**src/rtl/shiftreg_arb_ctrl.sv**
```systemverilog
// Round-robin owner of one load/shift register; optional abort input under SHIFTREG_ARB_CTRL_ABORT_EN.
// Latency: load 1 cycle after accept, done 2+BITWIDTH*CLK_DIV after; rdy held low until IDLE.
module shiftreg_arb_ctrl #(
    parameter int BITWIDTH = 32,
    parameter int CLK_DIV  = 4
) (
    input  logic                clk,
    input  logic                reset,
`ifdef SHIFTREG_ARB_CTRL_ABORT_EN
    input  logic                abort,
`endif
    input  logic                req0_val,
    input  logic [BITWIDTH-1:0] req0_data,
    output logic                req0_rdy,
    input  logic                req1_val,
    input  logic [BITWIDTH-1:0] req1_data,
    output logic                req1_rdy,
    output logic                sr_load_en,
    output logic [BITWIDTH-1:0] sr_load_data,
    output logic                sr_shift_en,
    output logic                sel,
    output logic                busy,
    output logic                done
);

    localparam int DIV_W = (CLK_DIV > 1) ? $clog2(CLK_DIV) : 1;
    localparam int BIT_W = $clog2(BITWIDTH);
    localparam logic [DIV_W-1:0] DIV_MAX = DIV_W'(CLK_DIV - 1);
    localparam logic [BIT_W-1:0] BIT_MAX = BIT_W'(BITWIDTH - 1);

    typedef enum logic [1:0] {S_IDLE, S_LOAD, S_SHIFT, S_DONE} state_t;

    state_t              r_state;
    state_t              w_state_nxt;
    logic [DIV_W-1:0]    r_div;
    logic [BIT_W-1:0]    r_bit;
    logic [BITWIDTH-1:0] r_data;
    logic                r_sel;
    logic                r_last;
    logic                w_abort;
    logic                w_gnt0;
    logic                w_gnt1;
    logic                w_accept;
    logic                w_pulse;
    logic                w_last_pulse;

`ifdef SHIFTREG_ARB_CTRL_ABORT_EN
    assign w_abort = abort;
`else
    assign w_abort = 1'b0;
`endif

    // On a tie the requester that did not win last time is granted.
    assign w_gnt0       = req0_val && (!req1_val || r_last);
    assign w_gnt1       = req1_val && (!req0_val || !r_last);
    assign w_accept     = req0_rdy || req1_rdy;
    assign w_pulse      = (r_div == DIV_MAX);
    assign w_last_pulse = w_pulse && (r_bit == BIT_MAX);

    always_ff @(posedge clk) begin
        if (reset) begin
            r_state <= S_IDLE;
        end else begin
            r_state <= w_state_nxt;
        end
    end

    always_comb begin
        w_state_nxt = r_state;
        case (r_state)
            S_IDLE:  if (w_accept) w_state_nxt = S_LOAD;
            S_LOAD:  w_state_nxt = w_abort ? S_IDLE : S_SHIFT;
            S_SHIFT: begin
                if (w_abort) begin
                    w_state_nxt = S_IDLE;
                end else if (w_last_pulse) begin
                    w_state_nxt = S_DONE;
                end
            end
            S_DONE:  w_state_nxt = S_IDLE;
            default: w_state_nxt = S_IDLE;
        endcase
    end

    always_comb begin
        req0_rdy     = 1'b0;
        req1_rdy     = 1'b0;
        sr_load_en   = 1'b0;
        sr_shift_en  = 1'b0;
        busy         = 1'b0;
        done         = 1'b0;
        sr_load_data = r_data;
        sel          = r_sel;
        case (r_state)
            S_IDLE: begin
                req0_rdy = w_gnt0 && !reset;
                req1_rdy = w_gnt1 && !reset;
            end
            S_LOAD: begin
                busy       = 1'b1;
                sr_load_en = !w_abort;
            end
            S_SHIFT: begin
                busy        = 1'b1;
                sr_shift_en = w_pulse && !w_abort;
            end
            S_DONE: begin
                busy = 1'b1;
                done = 1'b1;
            end
            default: ;
        endcase
    end

    // Counters only run in SHIFT; the final pulse wraps both back to zero.
    always_ff @(posedge clk) begin
        if (reset || r_state != S_SHIFT || w_abort) begin
            r_div <= '0;
            r_bit <= '0;
        end else if (w_pulse) begin
            r_div <= '0;
            r_bit <= (r_bit == BIT_MAX) ? '0 : r_bit + 1'b1;
        end else begin
            r_div <= r_div + 1'b1;
        end
    end

    always_ff @(posedge clk) begin
        if (reset) begin
            r_data <= '0;
            r_sel  <= 1'b0;
            r_last <= 1'b1;
        end else if (w_accept) begin
            r_data <= w_gnt1 ? req1_data : req0_data;
            r_sel  <= w_gnt1;
            r_last <= w_gnt1;
        end
    end

endmodule
```
**config.mk**
```make
export PLATFORM = ihp-sg13g2
export DESIGN_NAME = shiftreg_arb_ctrl
export DESIGN_NICKNAME = d
export VERILOG_FILES = /design/src/rtl/shiftreg_arb_ctrl.sv
export SDC_FILE = /design/constraint.sdc
export NUM_CORES = 1
export LEC_CHECK = 0
export BUFFER_PORTS_ARGS = -buffer_cell sg13g2_buf_2
export CORE_ASPECT_RATIO = 1.2
export CORE_UTILIZATION = 40
export DETAILED_ROUTE_END_ITERATION = 7
export PLACE_DENSITY = 0.66
export SLEW_MARGIN = 20
export SYNTH_ARGS = -nofsm -noshare
export SYNTH_HDL_FRONTEND = slang
export SYNTH_SLANG_ARGS = --single-unit
```
**constraint.sdc**
```tcl
create_clock -name clk -period 1.75 [get_ports clk]
set_input_delay 0.4375 -clock clk [delete_from_list [all_inputs] [get_ports clk]]
set_output_delay 0.4375 -clock clk [all_outputs]
set_load 0.02 [all_outputs]
```
Word level (Yosys, flattened, before mapping)
Index checks and enable logic that the tools add are counted.
{"block": "totals", "ff_bits": 43, "in_bits": 68, "output_inout_bits": 39, "elab_cells": 44}
{"block": "op_classes", "addsub": 2, "n_eq_ne": 8, "n_mux": 11, "reduce_logical": 17}
{"operator": "$mux 32", "n": 1}
{"operator": "$pmux 2 s4", "n": 1}
{"operator": "$eq 2x2->1 const B", "n": 3}
{"operator": "$mux 1", "n": 6}
{"operator": "$ne 2x2->1 const B", "n": 3}
{"operator": "$add 5x1->5 const B", "n": 1}
{"operator": "$eq 5x5->1 const B", "n": 1}
{"operator": "$logic_and 1x1->1", "n": 5}
{"operator": "$mux 5", "n": 1}
{"operator": "$logic_not 1->1", "n": 4}
{"operator": "$logic_or 1x1->1", "n": 4}
{"operator": "$mux 2", "n": 2}
{"operator": "$reduce_or 3->1", "n": 1}
{"operator": "$add 2x1->2 const B", "n": 1}
{"operator": "$eq 2x1->1 const B", "n": 1}
{"operator": "$logic_not 2->1", "n": 1}
{"operator": "$reduce_and 2->1", "n": 1}
{"operator": "$reduce_or 2->1", "n": 1}

Depth between registers and ports, before layout
Gate-level depths: netlist of run 1.
{"block": "logic_depth", "word_depth": 8, "ltp_mapped": 7, "depth_no_buf": 4}

Worst setup path after synthesis of run 1
No wires, ideal clock.
{"block": "synth_path", "kind": "input port to output port", "startpoint": "input port reset", "endpoint": "output port req0_rdy", "t_arrival_ns": 1.079, "required_ns": 1.312, "slack_ns": 0.233, "stages": 4, "path_buffers": 3, "path_cell_list": "buf_2 > buf_2 > buf_2 > nor4_1"}
{"block": "synth_via", "elab_chain_cells": 3}
{"element": "start, declared", "line": "8", "source": "input logic reset,"}
{"element": "$logic_not 1->1", "line": "96", "source": "req0_rdy = w_gnt0 && !reset;"}
{"element": "$logic_and 1x1->1", "line": "96"}
{"element": "$mux 1", "line": "94", "source": "case (r_state)"}
{"element": "end, declared", "line": "14", "source": "output logic req0_rdy,"}
Every way passes these cells.

Final worst setup path of run 1
{"block": "layout_path", "startpoint": "register r_state[0]", "endpoint": "output port req0_rdy"}
{"block": "layout_via", "elab_chain_cells": 2}
{"element": "start, declared", "line": "33", "source": "state_t r_state;"}
{"element": "start signal, assigned", "line": "64", "source": "r_state <= w_state_nxt;"}
{"element": "$logic_not 2->1", "line": "94"}
{"element": "$mux 1", "line": "94"}
Every way passes these cells.

==> results of run 1 <==
sequential cells by signal, summed over array words and instances, names as in the netlist:
register      flops
sel               1
r_bit             5
r_state           2
sr_load_data     32
r_last            1
r_div             2
power groups by stage:
stage               Clock, mW  Combinational (mW)  Sequential [mW]
floorplan                   0               0.345             1.55
global placement            0               0.522             1.51
detailed placement          0               0.533             1.51
CTS                     0.453               0.535             1.49
global route            0.490               0.586             1.50
finish                  0.435               0.531             1.49
worst max-delay path by stage:
stage	endpoint	slack [ns]	start
2_1_floorplan	req0_rdy	0.23	reset
3_3_place_gp	sr_load_data[2]	0.29	req1_val
3_5_place_dp	sr_load_data[17]	0.27	req0_val
4_1_cts	req0_rdy	0.26	r_state[0]
5_1_grt	req0_rdy	0.19	r_state[0]
6_report	req0_rdy	0.29	r_state[0]
metrics by stage:
stage	worst slack (ns)	power, mW	util [%]
6_report	0.2901	2.457	51.47
5_1_grt	0.1865	2.575	51.47
4_1_cts	0.2597	2.479	51.47
3_5_place_dp	0.2652	2.042	50.12
3_3_place_gp	0.2901	2.028	50.12
2_1_floorplan	0.2330	1.898	-
metal layers:
metal,wire length [um],vias to the layer above,GRT usage [%],share of wire [%]
Metal5,7,-,0,0.058
Metal4,347,2,0,2.9
Metal3,4888,77,11.51,41
Metal2,6781,1131,21.81,56
Metal1,-,1313,-,-
cell type report:
class | count | area, um2
clock inverter | 5 | 27.22
multi-input combinational | 168 | 2074
tie | 43 | 312.1
sequential | 43 | 2107
clock buffer | 9 | 130.6
inverter | 6 | 45.36
timing repair buffer | 152 | 1297
fill | 694 | 5650
cell families after synthesis:
logic type,Yosys count
other,1
flip-flops,43
multiplexers,1
AND/OR/NAND/NOR,123
AO/OA/AOI/OAI,40
XOR/XNOR,4
buffers and inverters,41
synthesized netlist by cell type, drive strengths merged, types with 3 or more instances:
| cell | n | area, um2 |
|---|---|---|
| a21o | 4 | 50.80 |
| a21oi | 35 | 317.5 |
| buf | 35 | 562.5 |
| dfrbpq | 43 | 2107 |
| inv | 6 | 45.36 |
| nor2 | 9 | 68.95 |
| nor3 | 3 | 27.22 |
| nor4 | 97 | 1383 |
critical path, stage by stage (launching register included):
cell and delay, ns:
sg13g2_dfrbpq_1 0.21, sg13g2_nor2_2 0.15, sg13g2_inv_8 0.05, sg13g2_nor4_1 0.22, sg13g2_buf_2 0.17
==> results by stage, run 1 <==
Yosys:
- The post-synthesis instance area is 4795 um2.
- After synthesis, the netlist uses 29 different library cells.
- The compound-cell area share of the yosys netlist is 7.870%.
- The cell count after synthesis came out at 253.
- The post-synthesis sequential element count is 43.
- In the synthesized netlist the dominant register cell turns out to be sg13g2_dfrbpq_1.
- The share of the yosys chip area belonging to registers is 43.93%.
- The synthesized netlist devotes 33.79% of its cell area to simple gates.
- After synthesis, the largest family of logic cells by area is simple AND/OR/NAND/NOR gates.
- The area share of xor/xnor cells in the synthesized design is 1.211%.
- The count of synthesis-stage warnings from yosys is 1.
- In the synthesized netlist, mux cells make up 0.3784% of the area.
- The average cell area after synthesis is 18.95 um2.

Timing:
- Hold is met by 0.3015 ns.
- The max-fanout violation count is 0.
- The final number of hold-violating endpoints is 0.
- Setup repair after global routing left no endpoint under its margin.
- The timing-limited maximum frequency is 0.6850 GHz.
- The minimum period implied by the final worst setup slack is 1.460 ns.
- In this run the tightest slew margin relative to its limit is 90.08%.
- The total of endpoints with negative setup slack in the final report is 0.
- The final clock skew is 0.004677 ns.
- The total negative setup slack is 0 ns.
- Of the available clock period, the critical path in the final layout requires 83.42%.
- The final max-slew violation count was 0.
- The slew at the pin closest to its max-slew limit is 0.2488 ns.

Placement:
- Counting tap cells, the placed design contains a total of 412 instances.
- The final HPWL from detailed placement is 9.676 mm.
- The count of input and output buffers is 106.
- The final weighted congestion in routability-driven placement is 0.5553.
- Summing all placed instances gives a cell area of 5835 um2.

Worst hold path:
- The path with the worst hold slack has its endpoint at sr_load_data[9].
- The startpoint of the most critical hold path is sr_load_data[9].
- The number of cells traversed by the worst hold path is 2.
- The path class of the lowest-slack min-delay path is reg2reg.

Detailed routing:
- The first detailed-routing pass ran for 4 iterations.
- In this run, the number of DRC markers left after iteration 0 of detailed routing was 127.
- The total via count in the routed design is 2523.
- In this run the remaining antenna-violating nets after routing total 0.
- For this run, design rule violations remaining after detail routing come to 0.
- Summed over all layers, the routed wires come to 12.02 mm.
- The average wire per cell in the routed design is 28.23 um.
- After detailed routing, the number of vias per cell comes to 5.923.

CTS:
- The root buffer cell chosen for the clock tree is sg13g2_buf_4.
- The longest clock path from root to sink contains 2 buffers.
- The cts-stage hold buffer count is 0.
- The CTS tree is done.
- After clock tree synthesis, the setup repair step added 0 buffers.
- The number of buffers inserted during clock tree synthesis is 9.
- The number of clock sinks seen by CTS is 43.
- In this run the number of H-tree levels came out at 3.
- At the later pin of the worst-skew pair, clock insertion delay measures 0.23 ns.
- The CTS clock-pin slew for the worst setup and hold paths is 0.05 ns.
- Post-CTS repair changed the size of 0 cells.

Worst setup path:
- The cell depth of the worst flop-to-flop path is 7.
- The worst path required time is 1.31 ns.
- The setup path with the least slack is of type reg2out.
- For flop-to-flop paths, the worst setup slack is 0.38 ns.
- The launching element type of the critical path is a flop.
- The worst register-to-register path begins at r_state[0].
- The worst setup path is captured at a primary output.
- The worst register-to-register path ends at sr_load_data[31].
- Data arrives at the worst endpoint at 1.02 ns.
- Along the worst path, the maximum fanout reaches 6.

Pwr:
- Summed over all nets, the switching power comes to 597.1 uW.
- Across the VDD grid, the largest voltage drop is 2.688 mV.
- Summed over all cells, the static leakage comes to 377.6 nW.
- The combinational share of power is 21.6%.
- The sequential cell fraction of total power is 60.7%.
- Dividing total power by cell area gives a power density of 409.9 nW/um2.
- The relative contribution of the clock network to total power is 17.7%.
- The internal portion of the total power is 1.859 mW.
- Net switching is 24.30% of the power.

Cells and area:
- The layout overhead on the synthesized area is 24.97%.
- The final net count is 491.
- The number of inserted diodes is 0.
- The final standard cell count with taps included and fillers excluded is 426.
- The design area is 5993 um2.
- The most common cell after layout, fill and taps aside is sg13g2_buf_2.
- Cells with a size suffix above 1 make up 34.74% of the layout.
- Leaving out fill and tap cells, the most frequent cells in the layout are sg13g2_buf_2, sg13g2_nor4_1, sg13g2_buf_1, sg13g2_dfrbpq_1, sg13g2_tiehi.

Die:
- The row count is 31.
- The overall die height is 154.9 um.
- The total die area is 20910 um2.
- The standard cell core area is 11640 um2.
- The tap cell count is 0.
- 107 I/O pins were placed.
- The starting density of the core is 41.19%.
- The overall die width is 135.0 um.

Flow run:
- The tool flagged a number of max-cap violations equal to 0.

GRT:
- The via count of the first global-routing pass was 2630.
- The largest net degree at the start of global routing is 9.
- The initial antenna violation count came to 0.
- The wire length of the first global-routing pass is 18.44 mm.
- The leftover overflow at the end of global routing is 0.
- In the global route stage, overall resource usage came out at 8.052%.

Status:
- The flow ran to the end, and the final reports show no timing, DRC or antenna violations.
(Power assumes the default switching activity.)
==> inputs of run 2 (changes only) <==
clock period = 1.46 ns   (was 1.75 ns; I/O delays follow)
==> run 2 against run 1 <==
  * Final cell count grew 1.6%
  * Non-clock buffer count up 7
  * Global-route usage decreased by 0.24 points
  * Register-to-register slack worse by 0.15 ns
  * Clock power is 18% higher
  * Sequential share of layout area shrank 0.34 points
  * Clock skew down 0.0015 ns
  * Critical path depth stayed put
  * Clock-buffer cell count unchanged
  * Via count increased by 0.91%
==> results by stage, run 2 (synthesis results as in run 1) <==
Status:
- Run status: finished, final reports clean (unchanged).

Die:
- The overall die width is 135.0 um (unchanged).
- The starting density of the core is 41.19% (unchanged).
- The row count is 31 (unchanged).
- The standard cell core area was 11640 um2 (unchanged).
- The total die area is 20910 um2 (unchanged).
- The tap cell count is 0 (unchanged).
- The boundary pin count is 107 (unchanged).
- The overall die height is 154.9 um (unchanged).

Detailed routing:
- The total via count in the routed design is 2546 (was 2523).
- The average wire per cell in the routed design is 26.98 um (was 28.23 um).
- The length of routed wiring on Metal2 came to 6.590 mm (was 6.781 mm).
- The Metal3 wire length is 4.864 mm (was 4.888 mm).
- The wire length after detailed routing is 11.68 mm (was 12.02 mm).
- The first-pass detailed-route iteration total is 4 (unchanged).
- The Metal4 routed wirelength is 227 um (was 347 um).
- The DRC violation count after routing is 0 (unchanged).
- The per-cell via count in the routed design is 5.880 (was 5.923).
- The number of DRC markers after the initial detailed-route iteration is 193 (was 127).
- The number of nets still failing antenna checks after routing is 0 (unchanged).

Worst setup path:
- The cell with the largest stage delay on the worst path is sg13g2_dfrbpq_1 (was sg13g2_nor4_1).
- The cell depth of the worst flop-to-flop path is 5 (was 7).
- The slack of the worst reg-to-reg path came to 0.23 ns (was 0.38 ns).
- The maximum fanout along the worst path is 5 (was 6).
- The worst path required time is 1.10 ns (was 1.31 ns).
- The type of element capturing the critical path is a primary output (unchanged).
- The category of the most critical setup path was reg2out (unchanged).
- The launching element type of the critical path is a flop (unchanged).
- The delay of the slowest cell on the worst path is 0.20 ns (was 0.22 ns).
- Cell breakdown of the critical path: nor2_2 > inv_8 > nor4_1 > buf_2 (unchanged).
- The startpoint of the most critical register-to-register path is r_state[0] (unchanged).
- The arrival time reported for the critical path endpoint is 0.95 ns (was 1.02 ns).
- The endpoint of the lowest-slack register-to-register path is sr_load_data[7] (was sr_load_data[31]).

Worst hold path:
- The startpoint of the most critical hold path is sr_load_data[6] (was sr_load_data[9]).
- The path class of the lowest-slack min-delay path was reg2reg (unchanged).
- The number of cells traversed by the worst hold path is 2 (unchanged).
- The hold-critical path endpoint is sr_load_data[6] (was sr_load_data[9]).

Timing:
- The final critical path takes up 90.27% of the cycle.
- The final worst-path setup slack is 0.1421 ns (was 0.2901 ns).
- The total negative setup slack came to 0 ns (unchanged).
- The final number of hold-violating endpoints is 0 (unchanged).
- The slew at the pin closest to its max-slew limit is 0.2519 ns (was 0.2488 ns).
- The final max-slew violation count is 0 (unchanged).
- The max-fanout violation count is 0 (unchanged).
- The total of endpoints with negative setup slack in the final report was 0 (unchanged).
- The final clock skew was 0.003221 ns (was 0.004677 ns).
- Unrepaired setup endpoints after global routing: false (unchanged).
- The timing-limited maximum frequency is 0.7588 GHz.
- The worst relative slew slack is 89.95% (was 90.08%).
- The minimum period implied by the final worst setup slack is 1.318 ns.

GRT:
- The global-route usage over all layers was 7.813% (was 8.052%).
- The initial antenna violation count was 0 (unchanged).
- The largest net degree at the start of global routing is 9 (unchanged).
- The wire length of the first global-routing pass was 18.22 mm (was 18.44 mm).
- The leftover overflow at the end of global routing is 0 (unchanged).
- The via count of the first global-routing pass is 2721 (was 2630).

Cells and area:
- Highest-count cells in the layout ignoring fill and taps: sg13g2_buf_2, sg13g2_nor4_1, sg13g2_buf_1, sg13g2_dfrbpq_1, sg13g2_tiehi (unchanged).
- The flip-flop count of the largest register, all copies and words added is 32 (unchanged).
- The most common cell after layout, fill and taps aside is sg13g2_buf_2 (unchanged).
- The share of cells above drive strength 1 is 34.41% (was 34.74%).
- The final-layout fill cell count was 705 (was 694).
- The utilization after layout came to 51.97% (was 51.47%).
- The number of inserted diodes is 0 (unchanged).
- The final net count is 498 (was 491).
- The layout overhead on the synthesized area is 26.18% (was 24.97%).

Placement:
- The pre-CTS worst setup slack is 0.1018 ns (was 0.2652 ns).
- The final weighted congestion in routability-driven placement is 0.5446 (was 0.5553).
- The count of input and output buffers is 106 (unchanged).
- The final HPWL from detailed placement is 9.472 mm (was 9.676 mm).

CTS:
- The total number of H-tree levels came to 3 (unchanged).
- The CTS clock-pin slew for the worst setup and hold paths is 0.05 ns (about the same).
- The number of buffers inserted during clock tree synthesis is 9 (unchanged).
- The count of cells resized by post-cts repair came to 0 (unchanged).
- The number of buffers inserted by post-CTS setup repair is 0 (unchanged).
- The cts-stage hold buffer count is 0 (unchanged).
- The clock insertion delay at the later pin of the skew report is 0.22 ns (was 0.23 ns).
- The maximum root-to-sink buffer count is 2 (unchanged).
- The CTS tree is done (unchanged).
- The cell at the root of the clock tree was sg13g2_buf_4 (unchanged).
- The number of clock sinks seen by CTS was 43 (unchanged).

Flow run:
- The number of maximum-capacitance violations is 0 (unchanged).

Pwr:
- The leakage power total is 370.7 nW (was 377.6 nW).
- The ratio of total power to cell area came to 486.4 nW/um2 (was 409.9 nW/um2).
- The worst supply voltage drop on vdd is 3.748 mV (was 2.688 mV).
[run 2: cell type report]
class                           instances  area (um2)  share of cell area (%)
Inverter                                6       45.36                  0.7496
Multi-Input combinational cell        168        2074                   34.27
Sequential cell                        43        2107                   34.81
Tie cell                               43       312.1                   5.157
Clock inverter                          5       27.22                  0.4498
Timing Repair Buffer                  159        1355                   22.40
Clock buffer                            9       130.6                   2.159
[run 2: power breakdown]
| part | switching (mW) | internal [mW] | total [mW] |
|---|---|---|---|
| clock network | 0.276 | 0.237 | 0.514 |
| logic | 0.387 | 0.256 | 0.644 |
| registers | 0.0434 | 1.74 | 1.79 |
| total | 0.707 | 2.24 | 2.94 |
[run 2: stage by stage]
step	instances	hold WS, ns	area (um2)	power, mW
floorplan	295	0.2817	5100	2.275
global placement	419	0.2859	5893	2.441
detailed placement	419	0.2902	5893	2.450
CTS	433	0.3032	6051	2.970
global route	433	0.3189	6051	3.089
finish	433	0.3011	6051	2.943
[run 2: how the worst max path moves through the flow]
stage	start	end	slack, ns	cells past startpoint
6_report	r_state[0]	req0_rdy	0.14	4
5_1_grt	r_state[1]	req1_rdy	0.02	4
4_1_cts	r_state[1]	req0_rdy	0.12	4
3_5_place_dp	req1_val	sr_load_data[20]	0.10	6
3_3_place_gp	req0_val	sr_load_data[24]	0.14	5
2_1_floorplan	reset	req0_rdy	0.09	4
[run 2: per-layer routing]
layer | share of wire [%] | global-route usage [%]
Metal2 | 56 | 20.62
Metal3 | 42 | 11.51
Metal4 | 1.9 | 0.1107
Metal5 | 0 | 0
[run 2: worst max-delay path: cells and delay by family (launching register included)]
| kind | cells | cell delay (ns) |
|---|---|---|
| buf+inv | 2 | 0.20 |
| flops | 1 | 0.20 |
| simple gates | 2 | 0.32 |
==> inputs of run 3 (changes only) <==
GPL_TIMING_DRIVEN = 0   (was unset)
==> run 3 against run 2 <==
  * The run now ends with setup timing unresolved
  * Clock power up 3%
  * Highest routed layer unchanged
  * Maximum frequency down 12%
  * Critical path depth up 5
  * Total power up 9.4%
==> results by stage, run 3 (synthesis results as in run 1) <==
Worst setup path:
- The cell with the largest stage delay on the worst path is sg13g2_dfrbpq_2 (was sg13g2_dfrbpq_1).
- The category of the most critical setup path is reg2out (unchanged).
- The arrival time reported for the critical path endpoint is 1.14 ns (was 0.95 ns).
- The launching element type of the critical path is a flop (unchanged).
- The delay of the slowest cell on the worst path is 0.19 ns (was 0.20 ns).
- The type of element capturing the critical path is a primary output (unchanged).
- The maximum fanout along the worst path is 5 (unchanged).
- The dominant cell type by count on the critical path is sg13g2_buf_16.
- Cell breakdown of the critical path: nor2_2 > buf_8 > buf_16 > buf_16 > buf_16 > nand3b_1 > buf_1 > nor2_2 > buf_8 (was nor2_2 > inv_8 > nor4_1 > buf_2).
- The worst path required time is 1.10 ns (about the same).

Detailed routing:
- The wire length after detailed routing was 13.06 mm (was 11.68 mm).
- The number of nets still failing antenna checks after routing is 0 (unchanged).
- The total via count in the routed design came to 2676 (was 2546).
- The per-cell via count in the routed design is 5.742 (was 5.880).
- The first-pass detailed-route iteration total is 4 (unchanged).
- The average wire per cell in the routed design is 28.03 um (was 26.98 um).
- The number of DRC markers after the initial detailed-route iteration is 175 (was 193).
- The DRC violation count after routing came to 0 (unchanged).

Cells and area:
- The most common cell after layout, fill and taps aside is sg13g2_buf_2 (unchanged).
- The final-layout fill cell count was 650 (was 705).
- The layout overhead on the synthesized area is 43.85% (was 26.18%).
- Highest-count cells in the layout ignoring fill and taps: sg13g2_buf_2, sg13g2_nor4_1, sg13g2_buf_1, sg13g2_tiehi, sg13g2_dfrbpq_1 (was sg13g2_buf_2, sg13g2_nor4_1, sg13g2_buf_1, sg13g2_dfrbpq_1, sg13g2_tiehi).
- The final net count was 531 (was 498).
- The share of cells above drive strength 1 is 41.63% (was 34.41%).
- The number of inserted diodes was 0 (unchanged).
- The flip-flop count of the largest register, all copies and words added is 32 (unchanged).

Pwr:
- The ratio of total power to cell area is 466.7 nW/um2 (was 486.4 nW/um2).
- The leakage power total was 338.6 nW (was 370.7 nW).
- The power consumption came to 3.219 mW (was 2.943 mW).
- The worst supply voltage drop on vdd is 5.391 mV (was 3.748 mV).

Timing:
- The final number of hold-violating endpoints is 0 (unchanged).
- The total of endpoints with negative setup slack in the final report is 1 (was 0).
- The timing-limited maximum frequency is 0.6662 GHz (was 0.7588 GHz).
- The minimum period implied by the final worst setup slack is 1.501 ns (was 1.318 ns).
- The final max-slew violation count is 0 (unchanged).
- The final worst-path setup slack is -0.04096 ns (was 0.1421 ns).
- The max-fanout violation count is 0 (unchanged).
- Unrepaired setup endpoints after global routing: true (was false).
- The final clock skew is 0.008860 ns (was 0.003221 ns).
- The worst relative slew slack was 89.23% (was 89.95%).
- The post-route clock period utilization was 102.8% (was 90.27%).
- The slew at the pin closest to its max-slew limit is 0.2701 ns (was 0.2519 ns).

Die:
- The tap cell count is 0 (unchanged).
- The overall die height was 154.9 um (unchanged).
- The standard cell core area is 11640 um2 (unchanged).
- The starting density of the core is 41.19% (unchanged).
- The boundary pin count is 107 (unchanged).
- The total die area came to 20910 um2 (unchanged).
- The row count is 31 (unchanged).
- The overall die width is 135.0 um (unchanged).

CTS:
- The cts-stage hold buffer count was 0 (unchanged).
- The cell at the root of the clock tree is sg13g2_buf_4 (unchanged).
- The number of clock sinks seen by CTS was 43 (unchanged).
- The total number of H-tree levels is 3 (unchanged).
- The number of buffers inserted during clock tree synthesis was 9 (unchanged).
- The maximum root-to-sink buffer count was 2 (unchanged).
- The CTS tree is done (unchanged).
- The CTS clock-pin slew for the worst setup and hold paths is 0.05 ns (about the same).
- The clock insertion delay at the later pin of the skew report is 0.23 ns (was 0.22 ns).

GRT:
- The largest net degree at the start of global routing came to 9 (unchanged).
- The initial antenna violation count is 0 (unchanged).
- The global-route usage over all layers was 8.618% (was 7.813%).
- The leftover overflow at the end of global routing is 0 (unchanged).
- The wire length of the first global-routing pass is 19.89 mm (was 18.22 mm).
- The via count of the first global-routing pass is 2880 (was 2721).

Placement:
- The pre-CTS worst setup slack is -0.2492 ns (was 0.1018 ns).
- The final HPWL from detailed placement is 10.44 mm (was 9.472 mm).
- The count of input and output buffers is 105 (was 106).
- The final weighted congestion in routability-driven placement is 0.5364 (was 0.5446).

Status:
- Run status: complete, but fails checks (was finished, final reports clean).
- The checks that failed: setup timing.

Worst hold path:
- The path class of the lowest-slack min-delay path is reg2reg (unchanged).

Flow run:
- The number of maximum-capacitance violations is 0 (unchanged).
## run 3: cell types whose count changed in the layout (fill, tap and decap cells not counted), moves of 3 or more
cell / delta
sg13g2_buf_4: +11
sg13g2_buf_8: +10
sg13g2_buf_2: +9
sg13g2_buf_16: +8
sg13g2_buf_1: -5
sg13g2_dfrbpq_1: -3
sg13g2_dfrbpq_2: +3
## run 3: cell type report
class	count	area (um2)	area share [%]
repair buffers	158	1524	22.09
flip-flops and latches	43	2112	30.62
plain buffers	34	635.0	9.206
clock buffers	9	130.6	1.894
multi-input cells	168	2094	30.35
clock inverters	5	27.22	0.3945
tie cells	43	312.1	4.524
inverters	6	63.50	0.9206
## run 3: per-layer routing
metal	share of wire (%)	vias to the layer above	wire length [um]	global-route usage (%)
Metal1	-	1395	-	-
Metal5	0	-	0	0
Metal3	40	60	5286	12.18
Metal2	57	1221	7412	23.10
Metal4	2.8	0	361	0.4207
## run 3: critical path: cells and delay by family (launching register included)
kind | cells | cell delay, ns
buffers and inverters | 6 | 0.48
and+or+nand+nor | 3 | 0.25
DFF | 1 | 0.19
## run 3: timing repair
| item | CTS | global route |
|---|---|---|
| resized for setup | 28 | 14 |
| setup buffers | 14 | 11 |
| setup endpoints to repair | 19 | 4 |
| pin swaps | 4 | 3 |
## run 3: power by group
part           internal, mW  switching (mW)
clock                 0.237           0.289
combinational         0.458           0.448
sequential             1.74          0.0418
## run 3: stage by stage
step                instances  util (%)  instance area [um2]  hold slack, ns  TNS (ns)
floorplan                 295         -                 5100          0.2817         0
global placement          400     51.99                 6053          0.2873         0
detailed placement        430     53.86                 6271          0.2920    -3.471
CTS                       458     57.78                 6728          0.3057  -0.03168
global route              466     59.25                 6898          0.3151   -0.2415
finish                    466     59.25                 6898          0.2988  -0.04096
## run 3: path summary, 6_finish.rpt
kind,slack (ns),depth (start not counted),from,endpoint
worst max-delay path,-0.04,9,r_state[0],req1_rdy
worst min-delay path,0.30,2,sr_load_data[9],sr_load_data[9]
worst max register to register,0.02,16,r_state[0],sel
worst min register to register,0.30,2,sr_load_data[9],sr_load_data[9]
